`config.mk`:
```
export PLATFORM = ihp-sg13g2
export DESIGN_NAME = ysyx_22040127_fetch
export DESIGN_NICKNAME = d
export VERILOG_FILES = /design/src/rtl/ysyx_22040127_fetch.sv
export SDC_FILE = /design/constraint.sdc
export NUM_CORES = 1
export LEC_CHECK = 0
export ABC_CLOCK_PERIOD_IN_PS = 3700
export BUFFER_PORTS_ARGS = -buffer_cell sg13g2_buf_2
export CORE_MARGIN = 24
export CORE_UTILIZATION = 45
export DETAILED_ROUTE_END_ITERATION = 16
export PLACE_DENSITY_LB_ADDON = 0.15
export SLEW_MARGIN = 25
export SYNTH_ARGS = -nofsm -noshare
export SYNTH_HDL_FRONTEND = slang
export SYNTH_SLANG_ARGS = --single-unit
```
`constraint.sdc`:
```
create_clock -name clk -period 3.7 [get_ports clk]
set_input_delay 0 -clock clk [delete_from_list [all_inputs] [get_ports clk]]
set_output_delay 0 -clock clk [all_outputs]
set_load 0.005 [all_outputs]
```
`src/rtl/ysyx_22040127_fetch.sv`:
```
// Instruction-fetch stage: holds the fetch PC, keeps one request in flight to
// instruction memory, buffers one instruction for decode and redirects on
// taken branches (from decode) or flushes (exception/mret).
module ysyx_22040127_fetch #(
  parameter logic [31:0] RESET_PC = 32'h8000_0000
) (
  input  logic        clk,
  input  logic        rst,
  input  logic        id_allowin,
  output logic        if_to_id_valid,
  output logic [63:0] if_to_id_bus,
  output logic        if_timer_int,
  input  logic        timer_int,
  input  logic        id_branch_taken,
  input  logic [31:0] id_branch_result,
  input  logic        flush,
  input  logic [31:0] flush_pc,
  output logic        imem_req_valid,
  input  logic        imem_req_ready,
  output logic [31:0] imem_addr,
  input  logic        imem_resp_valid,
  input  logic [31:0] imem_resp_data,
  output logic        preif_allowin
);

  typedef enum logic {S_REQ, S_WAIT} state_t;

  state_t      r_state, w_state_nxt;
  logic [31:0] r_fetch_pc, r_req_pc;
  logic        r_drop;
  logic        r_buf_valid, r_buf_int;
  logic [31:0] r_buf_inst, r_buf_pc;

  logic        w_in_wait, w_hs, w_resp, w_load;
  logic        w_redir_br, w_redir;
  logic [31:0] w_target;

  // Flush wins over a branch; a branch only counts when decode actually takes the bus.
  assign w_redir_br = id_branch_taken & id_allowin;
  assign w_redir    = flush | w_redir_br;
  assign w_target   = (flush ? flush_pc : id_branch_result) & 32'hFFFF_FFFC;

  assign w_in_wait  = (r_state == S_WAIT);
  // Only request when the response is guaranteed a buffer slot.
  assign imem_req_valid = !rst & !w_in_wait & (!r_buf_valid | id_allowin);
  assign imem_addr      = r_fetch_pc;
  assign w_hs           = imem_req_valid & imem_req_ready;
  assign preif_allowin  = w_hs;

  assign w_resp = w_in_wait & imem_resp_valid;
  // A response is kept only if no redirect has made it stale.
  assign w_load = w_resp & !r_drop & !w_redir;

  assign if_to_id_valid = r_buf_valid;
  assign if_to_id_bus   = {r_buf_inst, r_buf_pc};
  assign if_timer_int   = r_buf_int;

  // Next-state: leave REQ on handshake, leave WAIT on any response.
  always_comb begin
    w_state_nxt = r_state;
    case (r_state)
      S_REQ:   if (w_hs) w_state_nxt = S_WAIT;
      S_WAIT:  if (imem_resp_valid) w_state_nxt = S_REQ;
      default: w_state_nxt = S_REQ;
    endcase
  end

  // State register.
  always_ff @(posedge clk) begin
    if (rst) r_state <= S_REQ;
    else     r_state <= w_state_nxt;
  end

  // Fetch PC advances on handshake; a redirect overrides the increment.
  always_ff @(posedge clk) begin
    if (rst)          r_fetch_pc <= RESET_PC;
    else if (w_redir) r_fetch_pc <= w_target;
    else if (w_hs)    r_fetch_pc <= r_fetch_pc + 32'd4;
  end

  // Remember the address of the request in flight.
  always_ff @(posedge clk) begin
    if (rst)       r_req_pc <= 32'h0;
    else if (w_hs) r_req_pc <= r_fetch_pc;
  end

  // Drop marks the in-flight response as stale after a redirect. If the
  // response lands in the redirect cycle it is discarded directly, so drop
  // must not be set then or the next good response would be lost.
  always_ff @(posedge clk) begin
    if (rst)
      r_drop <= 1'b0;
    else if (w_redir && ((w_in_wait && !imem_resp_valid) || w_hs))
      r_drop <= 1'b1;
    else if (w_resp)
      r_drop <= 1'b0;
  end

  // Output buffer valid: redirect clears, response fills, decode drains.
  always_ff @(posedge clk) begin
    if (rst)             r_buf_valid <= 1'b0;
    else if (w_redir)    r_buf_valid <= 1'b0;
    else if (w_load)     r_buf_valid <= 1'b1;
    else if (id_allowin) r_buf_valid <= 1'b0;
  end

  // Output buffer payload, loaded only by a kept response.
  always_ff @(posedge clk) begin
    if (rst) begin
      r_buf_inst <= 32'h0;
      r_buf_pc   <= 32'h0;
      r_buf_int  <= 1'b0;
    end else if (w_load) begin
      r_buf_inst <= imem_resp_data;
      r_buf_pc   <= r_req_pc;
      r_buf_int  <= timer_int;
    end
  end

endmodule

```
### Word level (Yosys, flattened, before mapping)

Cells that the tools add are included.

* $add $sub $neg: 1
* mux-type cells: 10
* bitwise operators: 10
* reductions and logical operators: 13

Operators by type and width (number)
* $mux 32: 3
* $add 32x3->32 const B: 1
* $and 1x1->1: 7
* $logic_not 1->1: 6
* $mux 1: 6
* $reduce_bool 2->1: 3
* $logic_and 1x1->1: 2
* $or 1x1->1: 2
* $pmux 1 s2: 1
* $reduce_or 2->1: 1
* $logic_or 1x1->1: 1
* $not 1->1: 1

* register bits: 132
* input port bits: 104
* output and inout bits: 100
* logic and storage cells: 43

### Depth between registers and ports, before layout

Gate-level depths: netlist of run 1.

* depth after elaboration: 7
* depth in mapped cells: 9
* gate-level depth less buffers: 6

### Worst setup path after synthesis of run 1

No wires, ideal clock.

* kind: reg-to-reg
* start point: register r_fetch_pc[14], in the netlist imem_addr[14]
* end point: register r_fetch_pc[27], in the netlist imem_addr[27]
* library setup time: 0.121 ns
* data arrival time: 1.070 ns
* data required time: 3.579 ns
* slack: 2.509 ns
* cell stages (with the launch flop): 8
* path buffers: 2
* period minus slack after synthesis: 1.191 ns
* path through: dfrbpq_1 nand4_1 or4_1 buf_8 nor3_2 buf_8 and4_1 nor3_2

* cells in the longest elaborated chain, start to end: 3

Ends and longest elaborated chain
* start, declared: RTL line 29 `logic [31:0] r_fetch_pc, r_req_pc;`
* start signal, assigned: RTL line 77 `else if (w_redir) r_fetch_pc <= w_target;`
* start signal, assigned: RTL line 78 `else if (w_hs) r_fetch_pc <= r_fetch_pc + 32'd4;`
* $add 32x3->32: RTL line 78
* $mux 32: RTL line 78
* $mux 32: RTL line 77

Every way passes these cells. The select of a mux whose other input is x is not followed.
A chain may end at the register's enable or synchronous reset.

### Worst setup path after layout of run 1

* start point: register r_state
* end point: output preif_allowin

* cells in the longest elaborated chain, start to end: 4

Ends and longest elaborated chain
* start, declared: RTL line 28 `state_t r_state, w_state_nxt;`
* start signal, assigned: RTL line 71 `else r_state <= w_state_nxt;`
* $logic_not 1->1: RTL line 45 `assign imem_req_valid = !rst & !w_in_wait & (!r_buf_valid | id_allowin);`
* $and 1x1->1 (2 in a row): RTL line 45
* $and 1x1->1: RTL line 47 `assign w_hs = imem_req_valid & imem_req_ready;`
* end, declared: RTL line 23 `output logic preif_allowin`

Every way passes these cells.

==> impl_metrics.ini, run 1 <==
[synth]
ys_warn_count = 1
netlist_area_um2 = 11600
synth_cell_types = 37
seq_area_frac_synth_pct = 53.1
syn_area_per_cell_um2 = 16.5
syn_inst = 705
synth_top_area_share_pct = 53.1
synth_top_cell_by_area = dfrbpq_1
ys_ff_latch = 126
synthTopCellsByArea = dfrbpq_1, nand2_1, a21oi_1, o21ai_1, nand2b_1

[routing]
routed_wl_mm = 29.0
vias = 6206
wl_metal4_um = 707
routed.top_layer = Metal4
ant_nets = 0
drc = 0
metal2Wirelength_mm = 14.3
drt_pass1_iterations = 4
wl_per_cell_um = 24.5
dr_wl_metal3_mm = 14.0
drtIter0Drc = 284
vias_per_cell = 5.25

[critical_path]
critPathRequiredTime_ns = 3.70
cp-end-kind = output port
cp.arrival_ns = 1.88
crit_type = reg -> out
start_kind = flop
cp_max_fo = 8

[min_path]
hp-class = in -> reg

[outcome]
outcome = complete, but fails checks
failed_checks = max-fanout violations

[grt]
grt-ovfl-total = 0
track_usage_pct = 8.77
grt_start_max_net_pins = 17
grt_pass1_wl_mm = 44.5
grt_pass1_vias = 6711
grt_antenna_before_repair = 0

[timing]
drv_fanout = 1
maxSlewViolCount = 0
post-route-min-period_ns = 1.88
finalClockSkew_ns = 0.0153
rsz0062_at_grt = false
fmax_mhz = 531
slew_headroom_pct = 84.8
worstMarginPinSlew_ns = 0.381
hold_viol_final = 0
setup_viol = 0
setup_tns_ns = 0
timing.final.crit_share_pct = 50.9

[floorplanning]
taps = 0
core_area_um2 = 24900
die-area_um2 = 43600
fp.dieH_um = 209
rows = 41
die_w_um = 209
start_util_pct = 46.7
num_io_pins = 204

[layout]
n_antenna_cell = 0
layout-drive-gt1-share_pct = 22.3
syn2layout_area_growth_pct = 48.7
layoutNonFillerInstCount = 1182
seq_area_um2 = 6170
fillerInstances = 1175
fin_nets = 1286
multi_input_area_um2 = 4730

[clock_tree]
cts_setup_buffers = 0
clk_latency_ns = 0.38
tritoncts = done
cts-root-buf = buf_8
cts_htree_levels = 5
clockBufferDepth = 3
cts_resized = 0
clkTransAtPathRegs_ns = 0.03
clock-sinks = 126
numCtsBuffers = 49
cts_hold_buffers = 97

[power]
irDropWorstVdd_v = 0.00598
power_density_nw_per_um2 = 232
leakage_nw = 610

[run]
cap_violations = 0

[placed_design]
place_inst = 1034
place.gp.congestion = 0.581
io_buffers = 195
dp_hpwl_mm = 21.1
-- sequential cells by signal, indices dropped and copies added (netlist names) --
name / count
if_timer_int: 1
r_buf_inst: 32
r_state: 1
r_buf_pc: 30
r_drop: 1
r_req_pc: 30
if_to_id_valid: 1
imem_addr: 30
-- cell usage in the layout, fill, tap and decap left out, drive strengths merged, types with 12 or more instances in the layout --
cell type,instances
dlygate4sd3,97
nand2b,34
a21oi,97
xnor2,12
nor2,16
nor4,14
dfrbpq,126
buf,312
inv,18
nand2,164
o21ai,48
nor3,20
tiehi,126
-- power by group --
group | switching (W) | internal [W] | total [W]
logic | 0.000125 | 0.000155 | 0.000280
clock network | 0.000514 | 0.00128 | 0.00180
registers | 0.0000319 | 0.00191 | 0.00194
total | 0.000671 | 0.00334 | 0.00402
-- stage by stage --
step                      instance area, um^2  total power [W]  utilization, %  hold slack (ns)  setup WS, ns
final                                   17300          0.00402            69.4           0.0256          1.82
after global routing                    17300          0.00414            69.4           0.0719          1.68
after CTS                               17300          0.00403            69.4          0.00378          1.80
after detailed placement                14200          0.00216            57.0            0.174          2.01
after global placement                  14200          0.00216            57.0            0.172          2.04
after floorplan                         12600          0.00206               -            0.106          2.51
-- kinds of logic (layout without fill, tap and decap cells) --
| family | count (synthesis) | in the layout | synth area share, % |
|---|---|---|---|
| AND/OR/NAND/NOR | 313 | 313 | 24.3 |
| AO/OA/AOI/OAI | 162 | 162 | 13.1 |
| flip-flops | 126 | 126 | 53.1 |
| buffers and inverters | 78 | 427 | 6.16 |
| XOR/XNOR | 15 | 15 | 1.87 |
| multiplexers | 9 | 9 | 1.40 |
| other | 2 | 130 | 0.125 |
-- cell type report --
| cell class | instances | area share (%) |
|---|---|---|
| Sequential cell | 126 | 35.7 |
| Multi-Input combinational cell | 499 | 27.4 |
| Inverter | 16 | 0.514 |
| Clock buffer | 49 | 8.70 |
| Timing Repair Buffer | 360 | 22.2 |
| Tie cell | 130 | 5.45 |
| Clock inverter | 2 | 0.0629 |
-- cell usage after synthesis, drive strengths merged --
cell,count
a21o,6
a21oi,97
a221oi,1
a22oi,10
and2,6
and3,6
and4,5
buf,62
dfrbpq,126
inv,16
mux2,9
nand2,164
nand2b,34
nand3,11
nand3b,11
nand4,9
nor2,16
nor2b,6
nor3,20
nor4,14
o21ai,48
or2,4
or3,6
or4,1
tiehi,1
tielo,1
xnor2,12
xor2,3
-- path summary, 6_finish.rpt --
check             depth (start not counted)             from  slack, ns            end
setup / recovery                          7          r_state       1.82  preif_allowin
hold / removal                            5  id_branch_taken       0.03  imem_addr[19]
setup reg to reg                          7     imem_addr[3]       2.02  imem_addr[22]
hold reg to reg                           2     r_req_pc[14]       0.28   r_buf_pc[14]
-- per-layer routing --
layer   vias up  GRT usage [%]
Metal2     2811           20.1
Metal5        -              0
Metal1     3295              -
Metal3      100           15.4
Metal4        0         0.0986
-- worst max-delay path, cell delays in order (launching register included) --
cell	delay (ns)
dfrbpq_1	0.19
nor2_2	0.13
nand3_1	0.36
inv_2	0.14
buf_1	0.18
buf_1	0.17
buf_1	0.20
buf_2	0.13
Note: power is estimated with default switching activity, not from simulation.
==> inputs of run 2 (changes only) <==
--- a/config.mk
+++ b/config.mk
@@ -5,7 +5,8 @@
 export SDC_FILE = /design/constraint.sdc
 export NUM_CORES = 1
 export LEC_CHECK = 0
-export ABC_CLOCK_PERIOD_IN_PS = 3700
+export ABC_AREA = 1
+export ABC_CLOCK_PERIOD_IN_PS = 1970
 export BUFFER_PORTS_ARGS = -buffer_cell sg13g2_buf_2
 export CORE_MARGIN = 24
 export CORE_UTILIZATION = 45
==> constraint.sdc (replaced) <==
create_clock -name clk -period 1.97 [get_ports clk]
set_input_delay 0 -clock clk [delete_from_list [all_inputs] [get_ports clk]]
set_output_delay 0 -clock clk [all_outputs]
set_load 0.005 [all_outputs]
==> run 2 against run 1 <==
Effect of this change: the flow finishes with violations (max-fanout violations, negative setup slack); wire length fell by 3.3%; synthesized cell count fell by 2.3%; total power rose by 88%; cell count rose by 2.6%; combinational power rose by 100%; register-to-register slack got worse by 2.3 ns; worst setup slack got worse by 2.1 ns; critical endpoint is now imem_addr[31].
==> impl_metrics.ini, run 2 <==
[layout]
final_cell_mix = buf_2, tiehi, dfrbpq_1
syn2layout_area_growth_pct = 56.2
final_area_um2 = 17100
layout-drive-gt1-share_pct = 21.9
layoutNonFillerInstCount = 1213
fin_nets = 1317
multi_input_area_um2 = 3830
seq_area_um2 = 6180
layout_commonest_cell = buf_2
regMostFlops = r_buf_inst
fillerInstances = 1076
largest_register_ffs = 32
n_antenna_cell = 0

[timing]
slew_headroom_pct = 86.8
drv_fanout = 1
rsz0062_at_grt = true
hold_viol_final = 0
setup_tns_ns = -1.39
fmax_mhz = 453
timing.final.crit_share_pct = 112
setup_viol = 7
post-route-min-period_ns = 2.21
setup_ws_ns = -0.239
timing.hold.ws_ns = 0.00652
worstMarginPinSlew_ns = 0.331
maxSlewViolCount = 0
finalClockSkew_ns = 0.00366

[clock_tree]
clockBufferDepth = 3
numCtsBuffers = 49
tritoncts = done
cts-root-buf = buf_8
clock-sinks = 126
clk_latency_ns = 0.37
cts_htree_levels = 5
clkTransAtPathRegs_ns = 0.02

[synth]
seq_area_frac_synth_pct = 56.3
synth_top_cell_by_area = dfrbpq_1
syn_inst = 689
ys_warn_count = 1
netlist_area_um2 = 11000
synth_most_common_cell = dfrbpq_1
netlist_top_cells_count = dfrbpq_1, a21oi_1, inv_1
ys_ff_latch = 126
synthTopCellsByArea = dfrbpq_1, a21oi_1, o21ai_1, inv_1, nand3_1
synth_cell_types = 26
syn_area_per_cell_um2 = 15.9
synth_top_area_share_pct = 56.3
synth_ff_type = dfrbpq_1

[critical_path]
cp-end-kind = flop
start_kind = flop
reg2reg_slack_ns = -0.24
crit_type = reg -> reg
worstReg2RegEnd = imem_addr[31]
reg2reg_depth = 17
r2r_start = imem_addr[2]
cp.arrival_ns = 2.45
critPathRequiredTime_ns = 2.21
cp_max_fo = 3

[power]
irDropWorstVdd_v = 0.00862
power_frac_seq_pct = 48.2
p_clk_share_pct = 44.4
switchingPower_w = 0.00126
combPwrFrac_pct = 7.5
leakage_nw = 544
switching_share_pct = 16.6
p_int_w = 0.00630
power_density_nw_per_um2 = 441

[floorplanning]
core_area_um2 = 23600
num_io_pins = 204
taps = 0
rows = 40
die-area_um2 = 41700
fp.dieH_um = 204
die_w_um = 204
start_util_pct = 46.5

[routing]
drt_pass1_iterations = 4
vias = 6140
drc = 0
dr_wl_metal3_mm = 14.0
ant_nets = 0
wl_metal4_um = 558
metal2Wirelength_mm = 13.5
routed_wl_mm = 28.0
vias_per_cell = 5.06
wl_per_cell_um = 23.1
drtIter0Drc = 215

[placed_design]
placed_cell_area_um2 = 14000
io_buffers = 195
place.gp.congestion = 0.590
dp_hpwl_mm = 20.4
place_inst = 1055

[grt]
grt-ovfl-total = 0
track_usage_pct = 8.82
grt_pass1_vias = 6389
grt_start_max_net_pins = 17
grt_pass1_wl_mm = 42.1
grt_antenna_before_repair = 0

[run]
cap_violations = 0

[min_path]
hp-class = in -> reg
whs_path_depth = 4
min_from = flush_pc[29]
min_to = imem_addr[29]

[outcome]
failed_checks = max-fanout violations, negative setup slack
outcome = complete, but fails checks
==> run 2: cell types whose count changed in the layout (fill, tap and decap cells not counted), moves of 9 or more <==
| cell | before | now |
|---|---|---|
| a21oi_1 | 95 | 110 |
| nand2_1 | 164 | 41 |
| nor4_2 | 11 | 0 |
| nor3_1 | 16 | 5 |
| o21ai_1 | 48 | 102 |
| inv_1 | 17 | 107 |
| nand3b_1 | 11 | 1 |
| buf_1 | 68 | 101 |
| xnor2_1 | 12 | 3 |
| nand2b_1 | 34 | 8 |
| nand3_1 | 11 | 55 |
==> run 2: worst max-delay path, stage by stage, from the launching register on <==
cell and delay, ns:
dfrbpq_2 0.18, nand3_1 0.14, nor3_2 0.13, nand4_1 0.17, nor3_2 0.14, nand4_1 0.12
buf_2 0.11, nor3_2 0.10, nand4_1 0.17, nor3_2 0.11, nand4_1 0.16, nor3_2 0.12
inv_2 0.05, nor2_2 0.08, nand3_1 0.12, nand2_1 0.06, nand2_1 0.05, o21ai_1 0.09
==> run 2: cell type report <==
class	count	area share, %
timing repair buffer	396	23.8
sequential	126	36.0
multi-input combinational	402	22.4
tie	130	5.51
clock buffer	49	8.78
inverter	108	3.46
clock inverter	2	0.0635
==> run 2: worst max path at each step <==
stage                     cells after the start  slack [ns]    startpoint       endpoint
after detailed placement                     17       -0.18  imem_addr[4]  imem_addr[29]
after global routing                         17       -0.37  imem_addr[2]  imem_addr[31]
after global placement                       17       -0.13  imem_addr[4]  imem_addr[29]
after CTS                                    17       -0.16  imem_addr[4]  imem_addr[31]
after floorplan                              16       -0.22  imem_addr[4]  imem_addr[31]
final                                        17       -0.24  imem_addr[2]  imem_addr[31]
==> run 2: layer usage <==
layer,part of all wire (%),track usage (%),vias up
Metal2,48,19.7,2719
Metal3,50,15.9,97
Metal4,2.0,0,0
Metal1,-,-,3324
Metal5,0,0,-
==> run 2: what timing repair did <==
action	4_1_cts	5_1_grt
hold buffers	92	0
resized for setup	3	7
endpoints found under the hold margin	66	0
setup buffers	17	6
pin swaps	4	9
setup endpoints to repair	7	14
==> run 2: through the flow <==
step,total power (W),setup slack (ns),utilization (%)
6_report,0.00756,-0.239,72.6
4_1_cts,0.00757,-0.162,72.6
3_3_place_gp,0.00409,-0.135,59.3
2_1_floorplan,0.00388,-0.221,-
3_5_place_dp,0.00409,-0.180,59.3
5_1_grt,0.00778,-0.369,72.6
==> run 2: power groups by stage <==
stage	Sequential [W]	Clock (W)	Combinational [W]
after CTS	0.00364	0.00338	0.000554
after global placement	0.00366	0	0.000423
after detailed placement	0.00367	0	0.000425
after floorplan	0.00366	0	0.000224
after global routing	0.00365	0.00351	0.000622
final	0.00364	0.00335	0.000565
==> run 2: kinds of logic (layout without fill, tap and decap cells) <==
family	Yosys count	after routing	share of synthesized area (%)
mux	16	16	2.65
buf+inv	159	555	8.77
simple gates	150	150	12.0
compound gates	232	232	19.6
flops	126	126	56.3
xor+xnor	4	4	0.529
other cells	2	130	0.132
==> inputs of run 3 (changes only) <==
--- a/config.mk
+++ b/config.mk
@@ -9,7 +9,7 @@
 export ABC_CLOCK_PERIOD_IN_PS = 1970
 export BUFFER_PORTS_ARGS = -buffer_cell sg13g2_buf_2
 export CORE_MARGIN = 24
-export CORE_UTILIZATION = 45
+export CORE_UTILIZATION = 35
 export DETAILED_ROUTE_END_ITERATION = 16
 export PLACE_DENSITY_LB_ADDON = 0.15
 export SLEW_MARGIN = 25
==> run 3 against run 2 <==
Effect of this change: register-to-register slack barely moved; core utilization is 16 points lower; flip-flop and latch count did not move; clock skew is 0.0038 ns higher; total power up 0.33%; count of clock-buffer cells in the layout up 1; sequential power is essentially flat; wire length is 0.50% higher; largest cell class unchanged; hold slack improved by 0.014 ns; first-iteration DRC count decreased by 8.8%; the flow still finishes with violations (max-fanout violations, negative setup slack).
==> impl_metrics.ini, run 3 (synthesized netlist as in run 2, its figures left out) <==
[outcome]
outcome = complete, but fails checks
failed_checks = max-fanout violations, negative setup slack

[floorplanning]
fp.dieH_um = 225
num_io_pins = 204
core_area_um2 = 30700
die_w_um = 225
rows = 46
taps = 0
die-area_um2 = 50600
start_util_pct = 35.7

[critical_path]
slowest_stage = dfrbpq_2
crit_type = reg -> reg
start_kind = flop
cp.arrival_ns = 2.44
cp-startpoint = imem_addr[4]
cp-end-kind = flop
reg2reg_depth = 17
r2r_start = imem_addr[4]
worst_path_most_repeated_cell = nor3_2
critPathRequiredTime_ns = 2.21
cp_max_fo = 3
cp_slowest_stage_delay_ns = 0.18
crit_path_cell_trace = nand3_1 -> nor3_2 -> nand4_1 -> nor3_2 -> nand4_1 -> buf_2 -> nor3_2 -> nand4_1 -> nor3_2 -> nand4_1 -> nor3_2 -> inv_2 -> nor2_2 -> nand3_1 -> nand2_1 -> nand2_2 -> o21ai_1

[grt]
track_usage_pct = 7.39
grt_pass1_wl_mm = 43.2
grt_pass1_vias = 6533
grt_start_max_net_pins = 17
grt_antenna_before_repair = 0
grt-ovfl-total = 0

[power]
switching_share_pct = 16.7
combPwrFrac_pct = 7.5
irDropWorstVdd_v = 0.00575
switchingPower_w = 0.00127
leakage_nw = 957
p_int_w = 0.00631
power_frac_seq_pct = 48.0
power_density_nw_per_um2 = 437
p_clk_share_pct = 44.5
fin_total_pwr_w = 0.00759

[clock_tree]
cts_htree_levels = 5
clk_latency_ns = 0.37
clockBufferDepth = 3
numCtsBuffers = 49
clock-sinks = 126
cts-root-buf = buf_8
tritoncts = done
clkTransAtPathRegs_ns = 0.02

[timing]
setup_ws_ns = -0.235
post-route-min-period_ns = 2.21
rsz0062_at_grt = true
setup_tns_ns = -1.83
maxSlewViolCount = 0
timing.final.crit_share_pct = 112
setup_viol = 10
drv_fanout = 1
slew_headroom_pct = 83.5
hold_viol_final = 0
worstMarginPinSlew_ns = 0.413
fmax_mhz = 453
finalClockSkew_ns = 0.00750

[routing]
vias = 6054
ant_nets = 0
drtIter0Drc = 196
vias_per_cell = 4.92
routed_wl_mm = 28.2
drc = 0
drt_pass1_iterations = 4
wl_per_cell_um = 22.9

[placed_design]
pre_cts_ws_ns = -0.148
place.gp.congestion = 0.582
io_buffers = 195
place_inst = 1060
dp_hpwl_mm = 21.1

[min_path]
hp-class = in -> reg
min_from = flush_pc[29]
whs_path_depth = 4

[layout]
final_cell_mix = buf_2, tiehi, dfrbpq_1
regMostFlops = r_buf_inst
syn2layout_area_growth_pct = 58.2
fin_nets = 1333
layoutNonFillerInstCount = 1230
n_antenna_cell = 0
fillerInstances = 1728
largest_register_ffs = 32
final_util_pct = 56.5
layout_commonest_cell = buf_2
layout-drive-gt1-share_pct = 22.0

[run]
cap_violations = 0
run 3: changes by cell type in the layout (fill, tap and decap cells not counted), sizes merged:
| cell | change |
|---|---|
| buf | +14 |
| dlygate4sd3 | +3 |
run 3: critical path: cells and delay by family (launching register included):
family          cells  cell delay (ns)
simple gates       14             1.66
buf+inv             2             0.17
flops               1             0.18
compound gates      1             0.08
run 3: power by group through the flow:
stage	Clock [W]	Sequential, W	Combinational, W
floorplan	0	0.00366	0.000224
global route	0.00356	0.00365	0.000630
detailed placement	0	0.00367	0.000432
global placement	0	0.00366	0.000432
finish	0.00338	0.00364	0.000566
CTS	0.00342	0.00364	0.000564
run 3: layout make-up:
type                       instances  area, um^2  area share, %
sequential                       126        6180           35.6
timing repair buffer             412        4270           24.6
multi-input combinational        402        3840           22.1
clock buffer                      50        1510           8.71
tie                              130         943           5.44
inverter                         108         593           3.42
clock inverter                     2        10.9         0.0627
run 3: timing repair:
| action | in CTS | in global routing |
|---|---|---|
| pin swaps | 2 | 9 |
| hold endpoints to repair | 65 | 0 |
| setup endpoints to repair | 5 | 13 |
| setup buffers | 21 | 5 |
| resized for setup | 1 | 10 |
| hold buffers | 95 | 0 |
run 3: worst paths after layout:
check                                 endpoint  slack, ns
worst min-delay path             imem_addr[29]       0.02
worst min register to register  r_buf_inst[22]       0.28
worst max register to register   imem_addr[31]      -0.24
worst max-delay path             imem_addr[31]      -0.24
run 3: through the flow:
stage	instance area, um^2	hold WS (ns)
2_1_floorplan	11900	0.122
3_3_place_gp	14100	0.208
3_5_place_dp	14100	0.211
4_1_cts	17300	0.00750
5_1_grt	17300	0.0523
6_report	17300	0.0206
run 3: layer usage:
metal / share of wire [%] / routed length (um) / global-route usage (%) / vias to the layer above
Metal1: - / - / - / 3351
Metal2: 47 / 13300 / 15.9 / 2670
Metal3: 52 / 14700 / 13.8 / 33
Metal4: 0.58 / 163 / 0.0860 / 0
Metal5: 0 / 0 / 0 / -
